--- src/rtl/adder.sv ---
// adder: WIDTH-bit two-level carry-lookahead adder with a registered copy of
// the result and status flags.
//
// Ports:
//   clk    - sole clock; all registered outputs update on its rising edge
//   rst    - synchronous active-high reset, clears the registered outputs only
//   A, B   - WIDTH-bit operands (unsigned or two's complement)
//   Cin    - carry-in
//   Sum    - combinational A+B+Cin mod 2^WIDTH
//   Cout   - combinational carry-out of the MSB
//   Sum_q  - Sum captured on the previous rising clk edge
//   Cout_q - Cout captured on the previous rising clk edge
//   Ovf_q  - signed overflow captured on the previous rising clk edge
//   Zero_q - (Sum == 0) captured on the previous rising clk edge
//
// WIDTH must be a multiple of 4: the carry tree is built from 4-bit
// lookahead blocks joined by a second-level lookahead unit.
module adder #(
    parameter int WIDTH = 8
) (
    input  logic             clk,
    input  logic             rst,
    input  logic [WIDTH-1:0] A,
    input  logic [WIDTH-1:0] B,
    input  logic             Cin,
    output logic [WIDTH-1:0] Sum,
    output logic             Cout,
    output logic [WIDTH-1:0] Sum_q,
    output logic             Cout_q,
    output logic             Ovf_q,
    output logic             Zero_q
);

    localparam int NB = WIDTH / 4;

    logic [WIDTH-1:0] p;
    logic [WIDTH-1:0] g;
    logic [WIDTH:0]   c;
    logic [NB-1:0]    grp_p;
    logic [NB-1:0]    grp_g;
    logic [NB:0]      blk_c;
    logic             overflow;

    assign p = A ^ B;
    assign g = A & B;

    // Each 4-bit block derives its internal carries directly from its own
    // carry-in (flattened lookahead terms, no ripple) and reports group
    // propagate/generate to the second level.
    for (genvar k = 0; k < NB; k++) begin : g_blk
        logic [3:0] bp;
        logic [3:0] bg;
        logic       ci;

        assign bp = p[4*k +: 4];
        assign bg = g[4*k +: 4];
        assign ci = blk_c[k];

        assign c[4*k]   = ci;
        assign c[4*k+1] = bg[0] | (bp[0] & ci);
        assign c[4*k+2] = bg[1] | (bp[1] & bg[0]) | (bp[1] & bp[0] & ci);
        assign c[4*k+3] = bg[2] | (bp[2] & bg[1]) | (bp[2] & bp[1] & bg[0])
                        | (bp[2] & bp[1] & bp[0] & ci);

        assign grp_p[k] = &bp;
        assign grp_g[k] = bg[3] | (bp[3] & bg[2]) | (bp[3] & bp[2] & bg[1])
                        | (bp[3] & bp[2] & bp[1] & bg[0]);
    end

    // Second-level lookahead: every block carry-in is an independent
    // sum-of-products over all lower group generates/propagates and Cin,
    // so no block waits on the carry of the block below it.
    always_comb begin
        logic term;
        logic acc;
        blk_c    = '0;
        blk_c[0] = Cin;
        for (int j = 1; j <= NB; j++) begin
            acc = 1'b0;
            for (int i = 0; i < j; i++) begin
                term = grp_g[i];
                for (int m = i + 1; m < j; m++) begin
                    term = term & grp_p[m];
                end
                acc = acc | term;
            end
            term = Cin;
            for (int m = 0; m < j; m++) begin
                term = term & grp_p[m];
            end
            blk_c[j] = acc | term;
        end
    end

    assign c[WIDTH] = blk_c[NB];

    assign Sum  = p ^ c[WIDTH-1:0];
    assign Cout = c[WIDTH];

    // Signed overflow: carry into the MSB differs from carry out of it.
    assign overflow = c[WIDTH] ^ c[WIDTH-1];

    // Result register; reset wins over capture and clears every flag,
    // including Zero_q, which therefore reads 0 straight after reset.
    always_ff @(posedge clk) begin
        if (rst) begin
            Sum_q  <= '0;
            Cout_q <= 1'b0;
            Ovf_q  <= 1'b0;
            Zero_q <= 1'b0;
        end else begin
            Sum_q  <= Sum;
            Cout_q <= Cout;
            Ovf_q  <= overflow;
            Zero_q <= (Sum == '0);
        end
    end

endmodule

--- config.mk ---
export PLATFORM = asap7
export DESIGN_NAME = adder
export DESIGN_NICKNAME = d
export VERILOG_FILES = /design/src/rtl/adder.sv
export SDC_FILE = /design/constraint.sdc
export NUM_CORES = 1
export LEC_CHECK = 0
export BUFFER_PORTS_ARGS = -buffer_cell BUFx4_ASAP7_75t_R
export CELL_PAD_IN_SITES_DETAIL_PLACEMENT = 1
export CELL_PAD_IN_SITES_GLOBAL_PLACEMENT = 2
export CORE_AREA = 1 1 7.3 7.5
export CORNER = BC
export DETAILED_ROUTE_END_ITERATION = 7
export DIE_AREA = 0 0 8.3 8.5
export PLACE_DENSITY = 0.87
export SKIP_CTS_REPAIR_TIMING = 1
export SYNTH_ARGS = -nofsm -noshare
export SYNTH_HDL_FRONTEND = slang
export SYNTH_SLANG_ARGS = --single-unit
--- constraint.sdc ---
# times in ps, capacitances in fF
create_clock -name clk -period 460 [get_ports clk]
set_input_delay 46 -clock clk [delete_from_list [all_inputs] [get_ports clk]]
set_output_delay 46 -clock clk [all_outputs]
set_load 2 [all_outputs]
--- asap7_excerpts/config.mk ---
# From asap7/config.mk (excerpt)
# A value set with ?= is a default, which the design's own settings replace.
export DONT_USE_CELLS          = *x1p*_ASAP7* *xp*_ASAP7*
export DONT_USE_CELLS          += SDF* ICG*
export PLACE_DENSITY ?= 0.60
export MIN_ROUTING_LAYER       ?= M2
export MIN_CLK_ROUTING_LAYER   ?= M4
export MAX_ROUTING_LAYER       ?= M7
--- asap7_excerpts/tech.lef ---
# From asap7/lef/asap7_tech_1x_201209.lef (excerpt)
LAYER M1
  TYPE ROUTING ;
  DIRECTION VERTICAL ;
  PITCH 0.036 ;
  WIDTH 0.018 ;
END M1
LAYER M2
  TYPE ROUTING ;
  DIRECTION HORIZONTAL ;
  WIDTH 0.018 ;
  PITCH 0.045 0.036 ;
END M2
LAYER M3
  TYPE ROUTING ;
  DIRECTION VERTICAL ;
  PITCH 0.036 ;
  WIDTH 0.018 ;
END M3
LAYER M4
  TYPE ROUTING ;
  DIRECTION HORIZONTAL ;
  PITCH 0.048 ;
  WIDTH 0.024 ;
END M4
LAYER M5
  TYPE ROUTING ;
  DIRECTION VERTICAL ;
  PITCH 0.048 ;
  WIDTH 0.024 ;
END M5
LAYER M6
  TYPE ROUTING ;
  DIRECTION HORIZONTAL ;
  PITCH 0.064 ;
  WIDTH 0.032 ;
END M6
LAYER M7
  TYPE ROUTING ;
  DIRECTION VERTICAL ;
  PITCH 0.064 ;
  WIDTH 0.032 ;
  TYPE ROUTING ;
  DIRECTION VERTICAL ;
END M7
# From asap7/lef/asap7sc7p5t_28_R_1x_220121a.lef (excerpt)
SITE asap7sc7p5t
  CLASS CORE ;
  SIZE 0.054 BY 0.270 ;
END asap7sc7p5t
--- asap7_excerpts/setRC.tcl ---
# From asap7/setRC.tcl (excerpt)
# kohm/um and fF/um, for estimates until the routed wires are extracted.
set_layer_rc -layer M2 -resistance 4.62311E-02 -capacitance 1.84542E-01
set_layer_rc -layer M3 -resistance 3.63251E-02 -capacitance 1.53955E-01
set_layer_rc -layer M4 -resistance 2.03083E-02 -capacitance 1.89434E-01
set_layer_rc -layer M5 -resistance 1.93005E-02 -capacitance 1.71593E-01
set_layer_rc -layer M6 -resistance 1.18619E-02 -capacitance 1.76146E-01
set_layer_rc -layer M7 -resistance 1.25311E-02 -capacitance 1.47030E-01
set_wire_rc -signal -resistance 3.23151E-02 -capacitance 1.73323E-01
set_wire_rc -clock -resistance 5.13971E-02 -capacitance 1.44549E-01
--- asap7_excerpts/cells.lib ---
/* Parts of the Liberty data used for synthesis and timing (excerpt, values as in the source).
   Cells: for some kinds of gate, the type with the most total area after synthesis of the first
   run. Some cells of the worst setup path after synthesis of the first run are included. Some of
   that path's arcs have their delay table, in full. Units and nominal conditions, the same in each
   file, are given once. Other cells, attributes and tables are omitted. */
/* asap7/lib/NLDM/asap7sc7p5t_INVBUF_RVT_FF_nldm_220122.lib.gz */
library (asap7sc7p5t_INVBUF_RVT_FF_nldm_211120) {
  delay_model : table_lookup;
  capacitive_load_unit (1,ff);
  leakage_power_unit : "1pW";
  time_unit : "1ps";
  voltage_unit : "1V";
  input_threshold_pct_fall : 50;
  input_threshold_pct_rise : 50;
  nom_temperature : 0;
  nom_voltage : 0.77;
  output_threshold_pct_fall : 50;
  output_threshold_pct_rise : 50;
  slew_lower_threshold_pct_fall : 10;
  slew_lower_threshold_pct_rise : 10;
  slew_upper_threshold_pct_fall : 90;
  slew_upper_threshold_pct_rise : 90;
  operating_conditions (PVT_0P77V_0C) {
    process : 1;
    temperature : 0;
    voltage : 0.77;
  }
  lu_table_template (delay_template_7x7_x1) {
    variable_1 : input_net_transition;
    variable_2 : total_output_net_capacitance;
  }
  cell (INVx1_ASAP7_75t_R) {
    area : 0.04374;
    leakage_power () {
      value : 32.6162;
    }
    pin (Y) {
      direction : output;
      function : "!A";
      timing () {
        related_pin : "A";
        timing_sense : negative_unate;
        timing_type : combinational;
        cell_rise (delay_template_7x7_x1) {
          index_1 ("5, 10, 20, 40, 80, 160, 320");
          index_2 ("0.72, 1.44, 2.88, 5.76, 11.52, 23.04, 46.08");
          values ( \
            "5.14806, 7.10554, 10.9386, 18.4988, 33.611, 63.8098, 124.057", \
            "6.61307, 8.77241, 12.5882, 20.1878, 35.2695, 65.3812, 125.717", \
            "8.68634, 11.5546, 16.0743, 23.6779, 38.7117, 68.7532, 129.057", \
            "11.5826, 15.3862, 21.4407, 30.6086, 45.8807, 76.0423, 136.01", \
            "15.5679, 20.7902, 28.861, 41.2033, 59.6935, 89.9615, 149.886", \
            "21.3729, 28.3053, 39.0587, 55.8996, 80.5968, 117.616, 178.899", \
            "30.1036, 39.2435, 53.6985, 75.924, 109.691, 159.007, 233.942" \
          );
        }
      }
    }
    pin (A) {
      direction : input;
      capacitance : 0.683716;
    }
  }
}
/* asap7/lib/NLDM/asap7sc7p5t_SIMPLE_RVT_FF_nldm_211120.lib.gz */
library (asap7sc7p5t_SIMPLE_RVT_FF_nldm_250407) {
  lu_table_template (delay_template_7x7) {
    variable_1 : input_net_transition;
    variable_2 : total_output_net_capacitance;
  }
  cell (AND2x2_ASAP7_75t_R) {
    area : 0.08748;
    cell_leakage_power : 91.3895;
    leakage_power () {
      value : 91.3895;
    }
    pin (Y) {
      direction : output;
      function : "(A * B)";
    }
    pin (A) {
      direction : input;
      capacitance : 0.565527;
    }
    pin (B) {
      direction : input;
      capacitance : 0.577011;
    }
  }
  cell (FAx1_ASAP7_75t_R) {
    area : 0.20412;
    pin (CON) {
      direction : output;
      function : "(!A * !B) + (!A * !CI) + (!B * !CI)";
    }
    pin (SN) {
      direction : output;
      function : "(A * B * !CI) + (A * !B * CI) + (!A * B * CI) + (!A * !B * !CI)";
      timing () {
        related_pin : "CI";
        timing_sense : non_unate;
        timing_type : combinational;
        cell_fall (delay_template_7x7) {
          index_1 ("5, 10, 20, 40, 80, 160, 320");
          index_2 ("0.72, 1.44, 2.88, 5.76, 11.52, 23.04, 46.08");
          values ( \
            "26.2513, 35.3848, 53.402, 89.0951, 160.297, 302.656, 587.313", \
            "27.638, 36.8233, 54.9027, 90.6886, 161.961, 304.28, 588.675", \
            "30.5261, 39.8049, 57.9584, 93.8075, 165.103, 307.413, 591.867", \
            "35.7476, 45.6047, 64.1416, 100.149, 171.524, 313.858, 598.42", \
            "43.4081, 54.8763, 75.4232, 112.767, 184.471, 326.955, 611.678", \
            "54.2142, 67.8727, 92.079, 134.595, 209.984, 353.174, 637.708", \
            "69.7499, 86.1384, 115.123, 165.58, 252.409, 404.132, 690.442" \
          );
        }
      }
    }
    pin (A) {
      direction : input;
      capacitance : 2.04328;
    }
    pin (B) {
      direction : input;
      capacitance : 2.24198;
    }
    pin (CI) {
      direction : input;
      capacitance : 1.65129;
    }
  }
  cell (OR4x1_ASAP7_75t_R) {
    area : 0.10206;
    pin (Y) {
      direction : output;
      function : "(A) + (B) + (C) + (D)";
      timing () {
        related_pin : "D";
        timing_sense : positive_unate;
        timing_type : combinational;
        cell_fall (delay_template_7x7) {
          index_1 ("5, 10, 20, 40, 80, 160, 320");
          index_2 ("0.72, 1.44, 2.88, 5.76, 11.52, 23.04, 46.08");
          values ( \
            "25.4774, 28.3551, 33.0621, 40.9857, 55.1036, 82.0395, 135.341", \
            "26.2724, 29.148, 33.85, 41.7729, 55.8902, 82.8226, 136.125", \
            "27.7786, 30.6621, 35.3639, 43.2724, 57.4055, 84.3501, 137.654", \
            "30.1552, 33.0999, 37.8695, 45.8455, 59.9948, 86.9274, 140.229", \
            "33.5614, 36.5843, 41.473, 49.6212, 63.9987, 91.0379, 144.367", \
            "39.403, 42.5948, 47.7187, 56.1561, 70.6351, 97.8213, 151.307", \
            "50.4451, 53.9127, 59.4377, 68.282, 83.3181, 110.779, 164.325" \
          );
        }
      }
    }
    pin (A) {
      direction : input;
      capacitance : 0.65693;
    }
    pin (B) {
      direction : input;
      capacitance : 0.613645;
    }
    pin (C) {
      direction : input;
      capacitance : 0.612334;
    }
    pin (D) {
      direction : input;
      capacitance : 0.630443;
    }
  }
  cell (XOR2x2_ASAP7_75t_R) {
    area : 0.16038;
    cell_leakage_power : 157.72;
    leakage_power () {
      value : 157.72;
    }
    pin (Y) {
      direction : output;
      function : "(A * !B) + (!A * B)";
    }
    pin (A) {
      direction : input;
      capacitance : 0.995826;
    }
    pin (B) {
      direction : input;
      capacitance : 1.08174;
    }
  }
}
/* asap7/lib/NLDM/asap7sc7p5t_SEQ_RVT_FF_nldm_220123.lib */
library (asap7sc7p5t_SEQ_RVT_FF_nldm_220123) {
  cell (DFFHQNx1_ASAP7_75t_R) {
    area : 0.2916;
    leakage_power () {
      value : 150.698;
    }
    pin (QN) {
      direction : output;
      function : "IQN";
    }
    pin (CLK) {
      direction : input;
      capacitance : 0.52201;
    }
    pin (D) {
      direction : input;
      capacitance : 0.62135;
    }
    ff (IQN,IQNN) {
      clocked_on : "CLK";
      next_state : "!D";
    }
  }
}
[Yosys cells after proc, flatten, opt, wreduce, memory -nomap -nowiden]
Cells that the tools add are included.
Word-level totals
  flip-flop bits (word level): 11
  input bits: 19
  logic and storage cells: 63
Operators by class
  bitwise logic cells: 56
  reduce and logical (&&, ||, !) cells: 3
Operators by type and width (count)
  1-bit AND: 31
  1-bit bitwise OR: 21
  8-bit XOR: 2
  8-bit AND: 1
  8-bit logical NOT: 1
  4-bit AND reduction: 2
  1-bit XOR: 1

[Logic depth before layout (Yosys ltp)]
Gate-level depths: netlist of the first run.
  depth after elaboration: 10
  mapped depth: 8
  gate-level depth less buffers: 8

[Worst setup path after synthesis of the first run]
OpenSTA, ideal clock, no wires.
  path type: input to register
  start: input B[0]
  end: register Zero_q
  data arrival time: 238.1 ps
  required time: 444.8 ps
  path slack: 206.7 ps
  stages: 8
  path buffers: 0
  cell sequence: MAJx2 -> MAJx2 -> AO21x1 -> INVx1 -> FAx1 -> OR4x1 -> OR4x1 -> AOI21x1
On the way
  elaborated cells on any way between the ends: 27
RTL lines
  start: declaration: line 24  | input logic [WIDTH-1:0] B,
  8-bit XOR or 8-bit AND (tied branches): line 44, 45
  4-bit AND reduction or 1-bit AND (tied branches): line 65, 67
  1-bit AND or 1-bit bitwise OR (tied branches): line 89, 67
  1-bit bitwise OR (*): line 91  | blk_c[j] = acc | term;
  8-bit XOR (*): line 97  | assign Sum = p ^ c[WIDTH-1:0];
  net Sum[4]: line 26  | output logic [WIDTH-1:0] Sum,
  8-bit logical NOT (*): line 115  | Zero_q <= (Sum == '0);
  end signal: assignment: line 115
  end: declaration: line 31  | output logic Zero_q
Mark *: on every way through the listed nets, which the timed path passes. The rest lies on a longest branch.
A chain may end at the register's enable or synchronous reset.

[Worst setup path in the final report of the first run]
  start: input A[5]
  end: output Sum[6]
On the way
  cells in the longest elaborated chain, start to end: 5
  elaborated cells on any way between the ends: 8
RTL lines
  start: declaration: line 23  | input logic [WIDTH-1:0] A,
  8-bit XOR: line 44  | assign p = A ^ B;
  1-bit AND: line 61  | assign c[4*k+2] = bg[1] | (bp[1] & bg[0]) | (bp[1] & bp[0] & ci);
  1-bit bitwise OR or 1-bit AND (tied branches): line 61
  1-bit bitwise OR (*): line 61
  8-bit XOR (*): line 97
  end: declaration: line 26
Mark *: on every way between the ends. The rest lies on a longest branch, timed or not.

[Use of the excerpt's cells after synthesis of the first run]
Cells by type
  DFFHQNx1: count 11, area 3.208 µm²
  AND2x2: count 11, area 0.962 µm²
  INVx1: count 22, area 0.962 µm²
  XOR2x2: count 6, area 0.962 µm²
  FAx1: count 3, area 0.612 µm²
  OR4x1: count 3, area 0.306 µm²
  types not in the excerpt (18): count 35, area 4.184 µm²
  all cells: count 91, area 11.197 µm²

[Worst setup path after synthesis of the first run, arc by arc]
OpenSTA, ideal clock, no wires.
Start of the path
  path type: input to register
  arrival at the input port: 46.0 ps
Arcs
  MAJx2: arc B->Y, edges fall->fall, input slew 0.0 ps, output load 1.08 fF, cell delay 18.7 ps, output arrival 64.7 ps
  MAJx2: arc C->Y, edges fall->fall, input slew 7.9 ps, output load 1.95 fF, cell delay 21.2 ps, output arrival 85.9 ps
  AO21x1: arc A1->Y, edges fall->fall, input slew 10.1 ps, output load 0.68 fF, cell delay 15.7 ps, output arrival 101.5 ps
  INVx1: arc A->Y, edges fall->rise, input slew 7.0 ps, output load 1.65 fF, cell delay 8.3 ps, output arrival 109.9 ps
  FAx1: arc CI->SN, edges rise->fall, input slew 11.9 ps, output load 3.17 fF, cell delay 59.0 ps, output arrival 168.9 ps
  OR4x1: arc C->Y, edges fall->fall, input slew 50.2 ps, output load 0.63 fF, cell delay 31.5 ps, output arrival 200.4 ps
  OR4x1: arc D->Y, edges fall->fall, input slew 10.3 ps, output load 1.24 fF, cell delay 28.4 ps, output arrival 228.8 ps
  AOI21x1: arc B->Y, edges fall->rise, input slew 12.6 ps, output load 0.62 fF, cell delay 9.4 ps, output arrival 238.1 ps
At the end point
  data arrival time: 238.1 ps
  required time: 444.8 ps
  path slack: 206.7 ps

==> flow_metrics.env, run 1 <==
export IMPL_ys_ff_latch=11
export IMPL_placed_cells=174
export IMPL_start_kind="input port"
export IMPL_rsz0062_at_grt="false"
export IMPL_fmax_mhz=3790
export IMPL_grt_overflow_total=0
export IMPL_hold_path_end="Ovf_q"
export IMPL_post_route_drc_count=0
export IMPL_fin_tns_setup_ps=0
export IMPL_syn_to_final_growth_pct=49.4
export IMPL_ios=39
export IMPL_layout_common_cells="BUFx4, INVx1, DFFHQNx1, AND2x2, XOR2x2"
export IMPL_grtUsageTotal=0.0415
export IMPL_run_status="completed"
export IMPL_hp_class="input port to register"
export IMPL_whs_path_depth=2
export IMPL_slew_violations=0
export IMPL_syn_area_per_cell_um2=0.123
export IMPL_routed_wl_m3_um=98
export IMPL_fin_crit_sh=0.574
export IMPL_stdcell_count=178
export IMPL_cp_max_fo=9
export IMPL_start_util=0.288
export IMPL_grt_max_degree=10
export IMPL_worstPathArrival_ps=218
export IMPL_hp_start="rst"
export IMPL_num_antenna_cells=0
export IMPL_ys_warn_count=1
export IMPL_async_reset_ff_frac=0
export IMPL_dieArea_um2=70.6
export IMPL_crit_type="input port to output pin"
export IMPL_max_slew_margin=0.832
export IMPL_first_pass_iters=2
export IMPL_clkTransAtPathRegs_ps=15
export IMPL_route_m4_wl_um=16
export IMPL_grt_pass1_wl_um=365
export IMPL_grt_pass1_vias=897
export IMPL_ys_flop_type="DFFHQNx1"
export IMPL_cellPowerDensity_nw_per_um2=8370
export IMPL_final_common_cell="BUFx4"
export IMPL_postSynthCellCount=91
export IMPL_ys_seq_area_frac=0.286
export IMPL_ant_nets=0
export IMPL_drt_iter0_drc=7
export IMPL_worstPathRequired_ps=414
export IMPL_rows=23
export IMPL_m2_length_um=68
export IMPL_yosysUniqueCellTypes=24
export IMPL_routabilityCongestion=0.458
export IMPL_setup_violations_final=0
export IMPL_nets=155
export IMPL_maxCapViolations=0
export IMPL_drive_gt1_frac=0.591
export IMPL_clock_path_buffers=2
export IMPL_wl_per_cell_um=1.19
export IMPL_avgViaCountPerCell=4.52
export IMPL_die_w_um=8.30
export IMPL_end_kind="output pin"
export IMPL_final_hold_violation_count=0
export IMPL_finalWirelength_um=211
export IMPL_cts_sinks=11
export IMPL_ir_drop_v=0.00200
export IMPL_place_hpwl_um=205
export IMPL_cts_max_level=1
export IMPL_cts_buffers_inserted=3
export IMPL_die_y_um=8.50
export IMPL_syn_area_um2=11.2
export IMPL_power_leakage_nw=10.9
export IMPL_min_period_ps=264
export IMPL_tightestPinTransition_ps=53.9
export IMPL_cts_tree="built"
export IMPL_vias=805
export IMPL_syn_nets=113
export IMPL_port_buffers=38
export IMPL_root_buffer="BUFx2"
export IMPL_core_area_um2=38.9
## state kept, by name, summed over array words and instances (netlist names)
name    cells
Cout_q      1
Ovf_q       1
Sum_q       8
Zero_q      1
## report_power, final
group / internal [mW] / switching (mW)
Clock: 0.0233 / 0.0122
Combinational: 0.0366 / 0.0256
Sequential: 0.0412 / 0.000976
## kinds of logic (layout without fill, tap and decap cells)
kind of cell             after synthesis  after routing  share of synthesized area
AO/OA/AOI/OAI                         15             15                      0.161
XOR/XNOR                              10             10                      0.143
adder cells (fa/ha/maj)                6              6                     0.0898
buffers and inverters                 23             64                     0.0990
flip-flops                            11             11                      0.286
AND/OR/NAND/NOR                       26             26                      0.220
## worst max path at each step
stage,from,end
2_1_floorplan,B[0],Zero_q
3_3_place_gp,B[0],Zero_q
3_5_place_dp,B[0],Zero_q
4_1_cts,A[5],Sum[6]
5_1_grt,B[5],Sum[6]
6_report,A[5],Sum[6]
## area by class of cell
class / count / area, um^2
Fill cell: 273 / 22.2
Inverter: 22 / 0.962
Clock buffer: 4 / 0.452
Multi-Input combinational cell: 57 / 6.88
Timing Repair Buffer: 38 / 3.88
Sequential cell: 11 / 3.21
Tap cell: 46 / 1.34
## metrics by stage
step	utilization	worst slack [ps]	hold slack, ps	area (um^2)	total power, mW
2_1_floorplan	-	207	40.7	11.2	0.0806
3_3_place_gp	0.418	196	60.8	16.3	0.106
3_5_place_dp	0.418	195	60.6	16.3	0.107
4_1_cts	0.430	195	27.1	16.7	0.141
5_1_grt	0.430	191	26.2	16.7	0.145
6_report	0.430	196	27.5	16.7	0.140
## layer usage
layer	track usage	up-vias	part of all wire
M4	0.00953	25	0.076
M5	0.0404	0	0.13
M1	-	360	-
M7	0	-	0
M3	0.0840	42	0.46
M6	0	0	0
M2	0.0717	378	0.32
## critical path: stages
cell and delay [ps]:
BUFx4 17, XOR2x2 20, AND2x2 16, AO221x2 28
OA21x2 30, NOR2x1 14, XNOR2x2 26, BUFx4 19
## cell usage after synthesis (all sizes together), types with 3 or more instances
cell type  instances  area (um^2)
AND2              11        0.962
AO21               3        0.277
DFFHQN            11         3.21
FA                 3        0.612
INV               22        0.962
MAJ                3        0.394
NOR2               4        0.350
OA21               3        0.306
OA211              3        0.350
OR2                3        0.262
OR4                3        0.306
XNOR2              4        0.642
XOR2               6        0.962
Note: power is estimated with default switching activity, not from simulation.
==> run 2: changes to the inputs <==
ABC_AREA = 1   (was unset)
CORE_AREA = 1 1 7.6 7.8   (was 1 1 7.3 7.5)
DIE_AREA = 0 0 8.6 8.8   (was 0 0 8.3 8.5)
PLACE_DENSITY = 0.83   (was 0.87)
clock period = 260 ps   (was 460 ps; I/O delays follow)
==> flow_metrics.env, run 2 <==
export IMPL_place_ws_ps=19.7
export IMPL_n_fill_cell=288
export IMPL_ys_ff_latch=11
export IMPL_drt_iter0_drc=3
export IMPL_end_kind="output pin"
export IMPL_total_power_mw=0.232
export IMPL_setup_slack_ps=54.2
export IMPL_die_y_um=8.80
export IMPL_yosysMostFrequentCell="INVx1"
export IMPL_nets=163
export IMPL_cp_max_fo=3
export IMPL_start_util=0.267
export IMPL_final_hold_violation_count=0
export IMPL_synth_area_leaders="DFFHQNx1, INVx1, XOR2x2"
export IMPL_die_w_um=8.60
export IMPL_core_area_um2=42.3
export IMPL_worstPathRequired_ps=234
export IMPL_hold_path_end="Sum_q[1]"
export IMPL_grt_overflow_total=0
export IMPL_rows=24
export IMPL_use_m3=0.0646
export IMPL_grt_pass1_vias=869
export IMPL_largest_register_ffs=8
export IMPL_async_reset_ff_frac=0
export IMPL_postSynthCellCount=99
export IMPL_post_route_drc_count=0
export IMPL_ys_warn_count=1
export IMPL_drive_gt1_frac=0.493
export IMPL_rsz0062_at_grt="false"
export IMPL_yosysUniqueCellTypes=21
export IMPL_layout_common_cells="BUFx4, INVx1, DFFHQNx1, NOR2x1"
export IMPL_clkTransAtPathRegs_ps=14
export IMPL_setup_violations_final=0
export IMPL_cellPowerDensity_nw_per_um2=13800
export IMPL_wl_per_cell_um=1.05
export IMPL_syn_nets=121
export IMPL_num_antenna_cells=0
export IMPL_grtUsagem2=0.0715
export IMPL_placed_cells=184
export IMPL_whs_path_depth=2
export IMPL_vias=779
export IMPL_top_register="Sum_q"
export IMPL_grtUsageTotal=0.0359
export IMPL_crit_type="input port to output pin"
export IMPL_synth_top_area_frac=0.284
export IMPL_syn_area_per_cell_um2=0.114
export IMPL_max_slew_margin=0.876
export IMPL_power_leakage_nw=10.5
export IMPL_ys_seq_area_frac=0.284
export IMPL_hp_start="rst"
export IMPL_use_m4=0.0188
export IMPL_stdcell_count=188
export IMPL_ys_flop_type="DFFHQNx1"
export IMPL_grt_max_degree=9
export IMPL_cts_sinks=11
export IMPL_run_status="completed"
export IMPL_fmax_mhz=4860
export IMPL_syn_to_final_growth_pct=48.3
export IMPL_fin_tns_setup_ps=0
export IMPL_tightestPinTransition_ps=39.6
export IMPL_synth_largest_area_cell="DFFHQNx1"
export IMPL_dieArea_um2=75.7
export IMPL_fin_area_um2=16.8
export IMPL_clock_path_buffers=2
export IMPL_place_hpwl_um=195
export IMPL_hp_class="input port to register"
export IMPL_maxCapViolations=0
export IMPL_finalWirelength_um=197
export IMPL_slew_violations=0
export IMPL_root_buffer="BUFx2"
export IMPL_start_kind="input port"
export IMPL_cts_max_level=1
export IMPL_grt_busiest_layer="M2"
export IMPL_min_period_ps=206
export IMPL_ant_nets=0
export IMPL_ios=39
export IMPL_port_buffers=38
export IMPL_holdWs_ps=15.2
export IMPL_avgViaCountPerCell=4.14
export IMPL_final_common_cell="BUFx4"
export IMPL_worstPathArrival_ps=180
export IMPL_routabilityCongestion=0.475
export IMPL_placed_cell_area_um2=16.5
export IMPL_cts_buffers_inserted=3
export IMPL_grt_pass1_wl_um=339
export IMPL_first_pass_iters=2
export IMPL_final_core_util=0.396
export IMPL_fin_crit_sh=0.791
export IMPL_ir_drop_v=0.00162
export IMPL_cts_tree="built"
export IMPL_netlist_top_cells_count="INVx1, DFFHQNx1, NOR2x1"
export IMPL_syn_area_um2=11.3
[run 2: routing by layer]
metal	routed length [um]	up-vias
M1	-	356
M3	86	42
M2	76	361
M4	18	20
M5	16	0
M7	0	-
M6	0	0
[run 2: critical path: stages]
cell and delay, ps:
BUFx4 17, XOR2x2 26, NAND2x1 8, OAI21x1 14, INVx1 11, FAx1 19
XNOR2x2 32, INVx1 7, BUFx4 18
[run 2: kinds of logic (layout without fill, tap and decap cells)]
kind of cell,after synthesis,count (layout),synth area share
xor+xnor,10,10,0.142
compound gates,10,10,0.102
fa+ha+maj,4,4,0.0658
simple gates,31,31,0.263
flops,11,11,0.284
buf+inv,33,74,0.143
[run 2: worst max path at each step]
| stage | startpoint | endpoint | slack [ps] | depth (start not counted) |
|---|---|---|---|---|
| final | B[3] | Sum[5] | 54 | 9 |
| after global routing | A[0] | Sum[5] | 46 | 10 |
| after CTS | B[3] | Sum[5] | 53 | 9 |
| after detailed placement | A[0] | Zero_q | 20 | 12 |
| after global placement | A[0] | Zero_q | 26 | 12 |
| after floorplan | B[3] | Zero_q | 29 | 10 |
[run 2: layout make-up]
| cell class | count | area (um^2) | area share |
|---|---|---|---|
| Clock buffer | 4 | 0.292 | 0.0174 |
| Inverter | 32 | 1.50 | 0.0896 |
| Tap cell | 48 | 1.40 | 0.0836 |
| Timing Repair Buffer | 38 | 3.88 | 0.232 |
| Sequential cell | 11 | 3.21 | 0.191 |
| Multi-Input combinational cell | 55 | 6.47 | 0.386 |
[run 2: report_power, final]
part | leakage (nW) | switching [mW] | internal (mW)
clock network | 0.174 | 0.0194 | 0.0204
registers | 1.76 | 0.00196 | 0.0742
logic | 8.52 | 0.0531 | 0.0629
==> run 3: changes to the inputs <==
clock period = 210 ps   (was 260 ps; I/O delays follow)
==> flow_metrics.env, run 3 (synthesis results as in run 2) <==
export IMPL_wl_per_cell_um=1.01
export IMPL_grtUsageTotal=0.0371
export IMPL_final_common_cell="BUFx4"
export IMPL_drt_iter0_drc=4
export IMPL_finalWirelength_um=198
export IMPL_drive_gt1_frac=0.523
export IMPL_ir_drop_v=0.00165
export IMPL_min_period_ps=196
export IMPL_grt_pass1_wl_um=357
export IMPL_worstPathRequired_ps=189
export IMPL_run_status="completed"
export IMPL_cts_max_level=1
export IMPL_first_pass_iters=3
export IMPL_core_area_um2=42.3
export IMPL_ios=39
export IMPL_start_kind="input port"
export IMPL_routed_wl_m3_um=90
export IMPL_cellPowerDensity_nw_per_um2=17100
export IMPL_slowest_delay_ps=42
export IMPL_fmax_mhz=5100
export IMPL_root_buffer="BUFx2"
export IMPL_crit_path_top_delay_cell="FAx1"
export IMPL_crit_type="input port to output pin"
export IMPL_setup_slack_ps=13.8
export IMPL_syn_to_final_growth_pct=55.2
export IMPL_place_ws_ps=-20.1
export IMPL_grt_overflow_total=0
export IMPL_dieArea_um2=75.7
export IMPL_grt_busiest_layer="M2"
export IMPL_nets=172
export IMPL_die_w_um=8.60
export IMPL_cts_buffers_inserted=3
export IMPL_grt_pass1_vias=924
export IMPL_start_util=0.267
export IMPL_setup_violations_final=0
export IMPL_num_antenna_cells=0
export IMPL_routabilityCongestion=0.477
export IMPL_clock_path_buffers=2
export IMPL_max_slew_margin=0.871
export IMPL_hp_start="rst"
export IMPL_cts_sinks=11
export IMPL_maxCapViolations=0
export IMPL_port_buffers=38
export IMPL_fin_crit_sh=0.934
export IMPL_cp_max_fo=2
export IMPL_vias=818
export IMPL_top_register="Sum_q"
export IMPL_rows=24
export IMPL_whs_path_depth=2
export IMPL_hold_path_end="Sum_q[2]"
export IMPL_end_kind="output pin"
export IMPL_clkTransAtPathRegs_ps=14
export IMPL_ant_nets=0
export IMPL_rsz0062_at_grt="false"
export IMPL_m2_length_um=76
export IMPL_final_hold_violation_count=0
export IMPL_post_route_drc_count=0
export IMPL_grtUsagem2=0.0701
export IMPL_place_hpwl_um=199
export IMPL_largest_register_ffs=8
export IMPL_die_y_um=8.80
export IMPL_grt_max_degree=9
export IMPL_cts_tree="built"
export IMPL_use_m4=0.0155
export IMPL_slew_violations=0
export IMPL_avgViaCountPerCell=4.15
export IMPL_crit_chain="BUFx4, NAND2x1, NAND2x1, OAI21x1, OAI21x1, INVx1, FAx1, BUFx3, BUFx4"
export IMPL_power_leakage_nw=11.0
export IMPL_layout_common_cells="BUFx4, INVx1, DFFHQNx1, NOR2x1, BUFx3"
export IMPL_hp_class="input port to register"
export IMPL_use_m3=0.0696
export IMPL_tightestPinTransition_ps=41.2
export IMPL_route_m4_wl_um=14
export IMPL_fin_tns_setup_ps=0
export IMPL_worstPathArrival_ps=175
-- run 3: worst max-delay path, delay by kind of cell --
kind | cells | cell delay (ps)
simple gates | 2 | 19
compound gates | 2 | 24
buf+inv | 4 | 68
fa+ha+maj | 1 | 42
-- run 3: final cells by class --
| type | instances | area (um^2) |
|---|---|---|
| clock buffers | 4 | 0.292 |
| fillers | 292 | 24.8 |
| inverters | 32 | 1.50 |
| multi-input cells | 55 | 6.47 |
| flip-flops and latches | 11 | 3.21 |
| well taps | 48 | 1.40 |
| repair buffers | 47 | 4.67 |
-- run 3: per-stage QoR --
stage / power (mW) / hold WS (ps) / std cells / utilization / instance area [um^2]
5_1_grt: 0.312 / 8.36 / 197 / 0.414 / 17.5
6_report: 0.301 / 9.20 / 197 / 0.414 / 17.5
3_3_place_gp: 0.254 / 41.8 / 193 / 0.407 / 17.2
2_1_floorplan: 0.183 / 34.2 / 99 / - / 11.3
3_5_place_dp: 0.256 / 41.9 / 193 / 0.407 / 17.2
4_1_cts: 0.305 / 8.43 / 197 / 0.414 / 17.5
-- run 3: per-layer routing --
| metal | vias to the layer above | share of wire |
|---|---|---|
| M1 | 373 | - |
| M2 | 383 | 0.38 |
| M3 | 42 | 0.45 |
| M4 | 20 | 0.071 |
| M5 | 0 | 0.081 |
| M6 | 0 | 0 |
| M7 | - | 0 |
-- run 3: worst max path at each step --
stage,start,slack (ps),end,depth (start not counted)
final,A[0],14,Sum[4],9
after global routing,A[0],7,Sum[4],9
after detailed placement,A[0],-20,Zero_q,12
after CTS,A[0],12,Sum[4],9
after floorplan,B[3],-15,Zero_q,10
after global placement,A[0],-13,Zero_q,12
-- run 3: power breakdown --
part | internal [mW] | total, mW | switching, mW
combinational | 0.0884 | 0.157 | 0.0682
sequential | 0.0918 | 0.0942 | 0.00243
clock | 0.0252 | 0.0497 | 0.0245
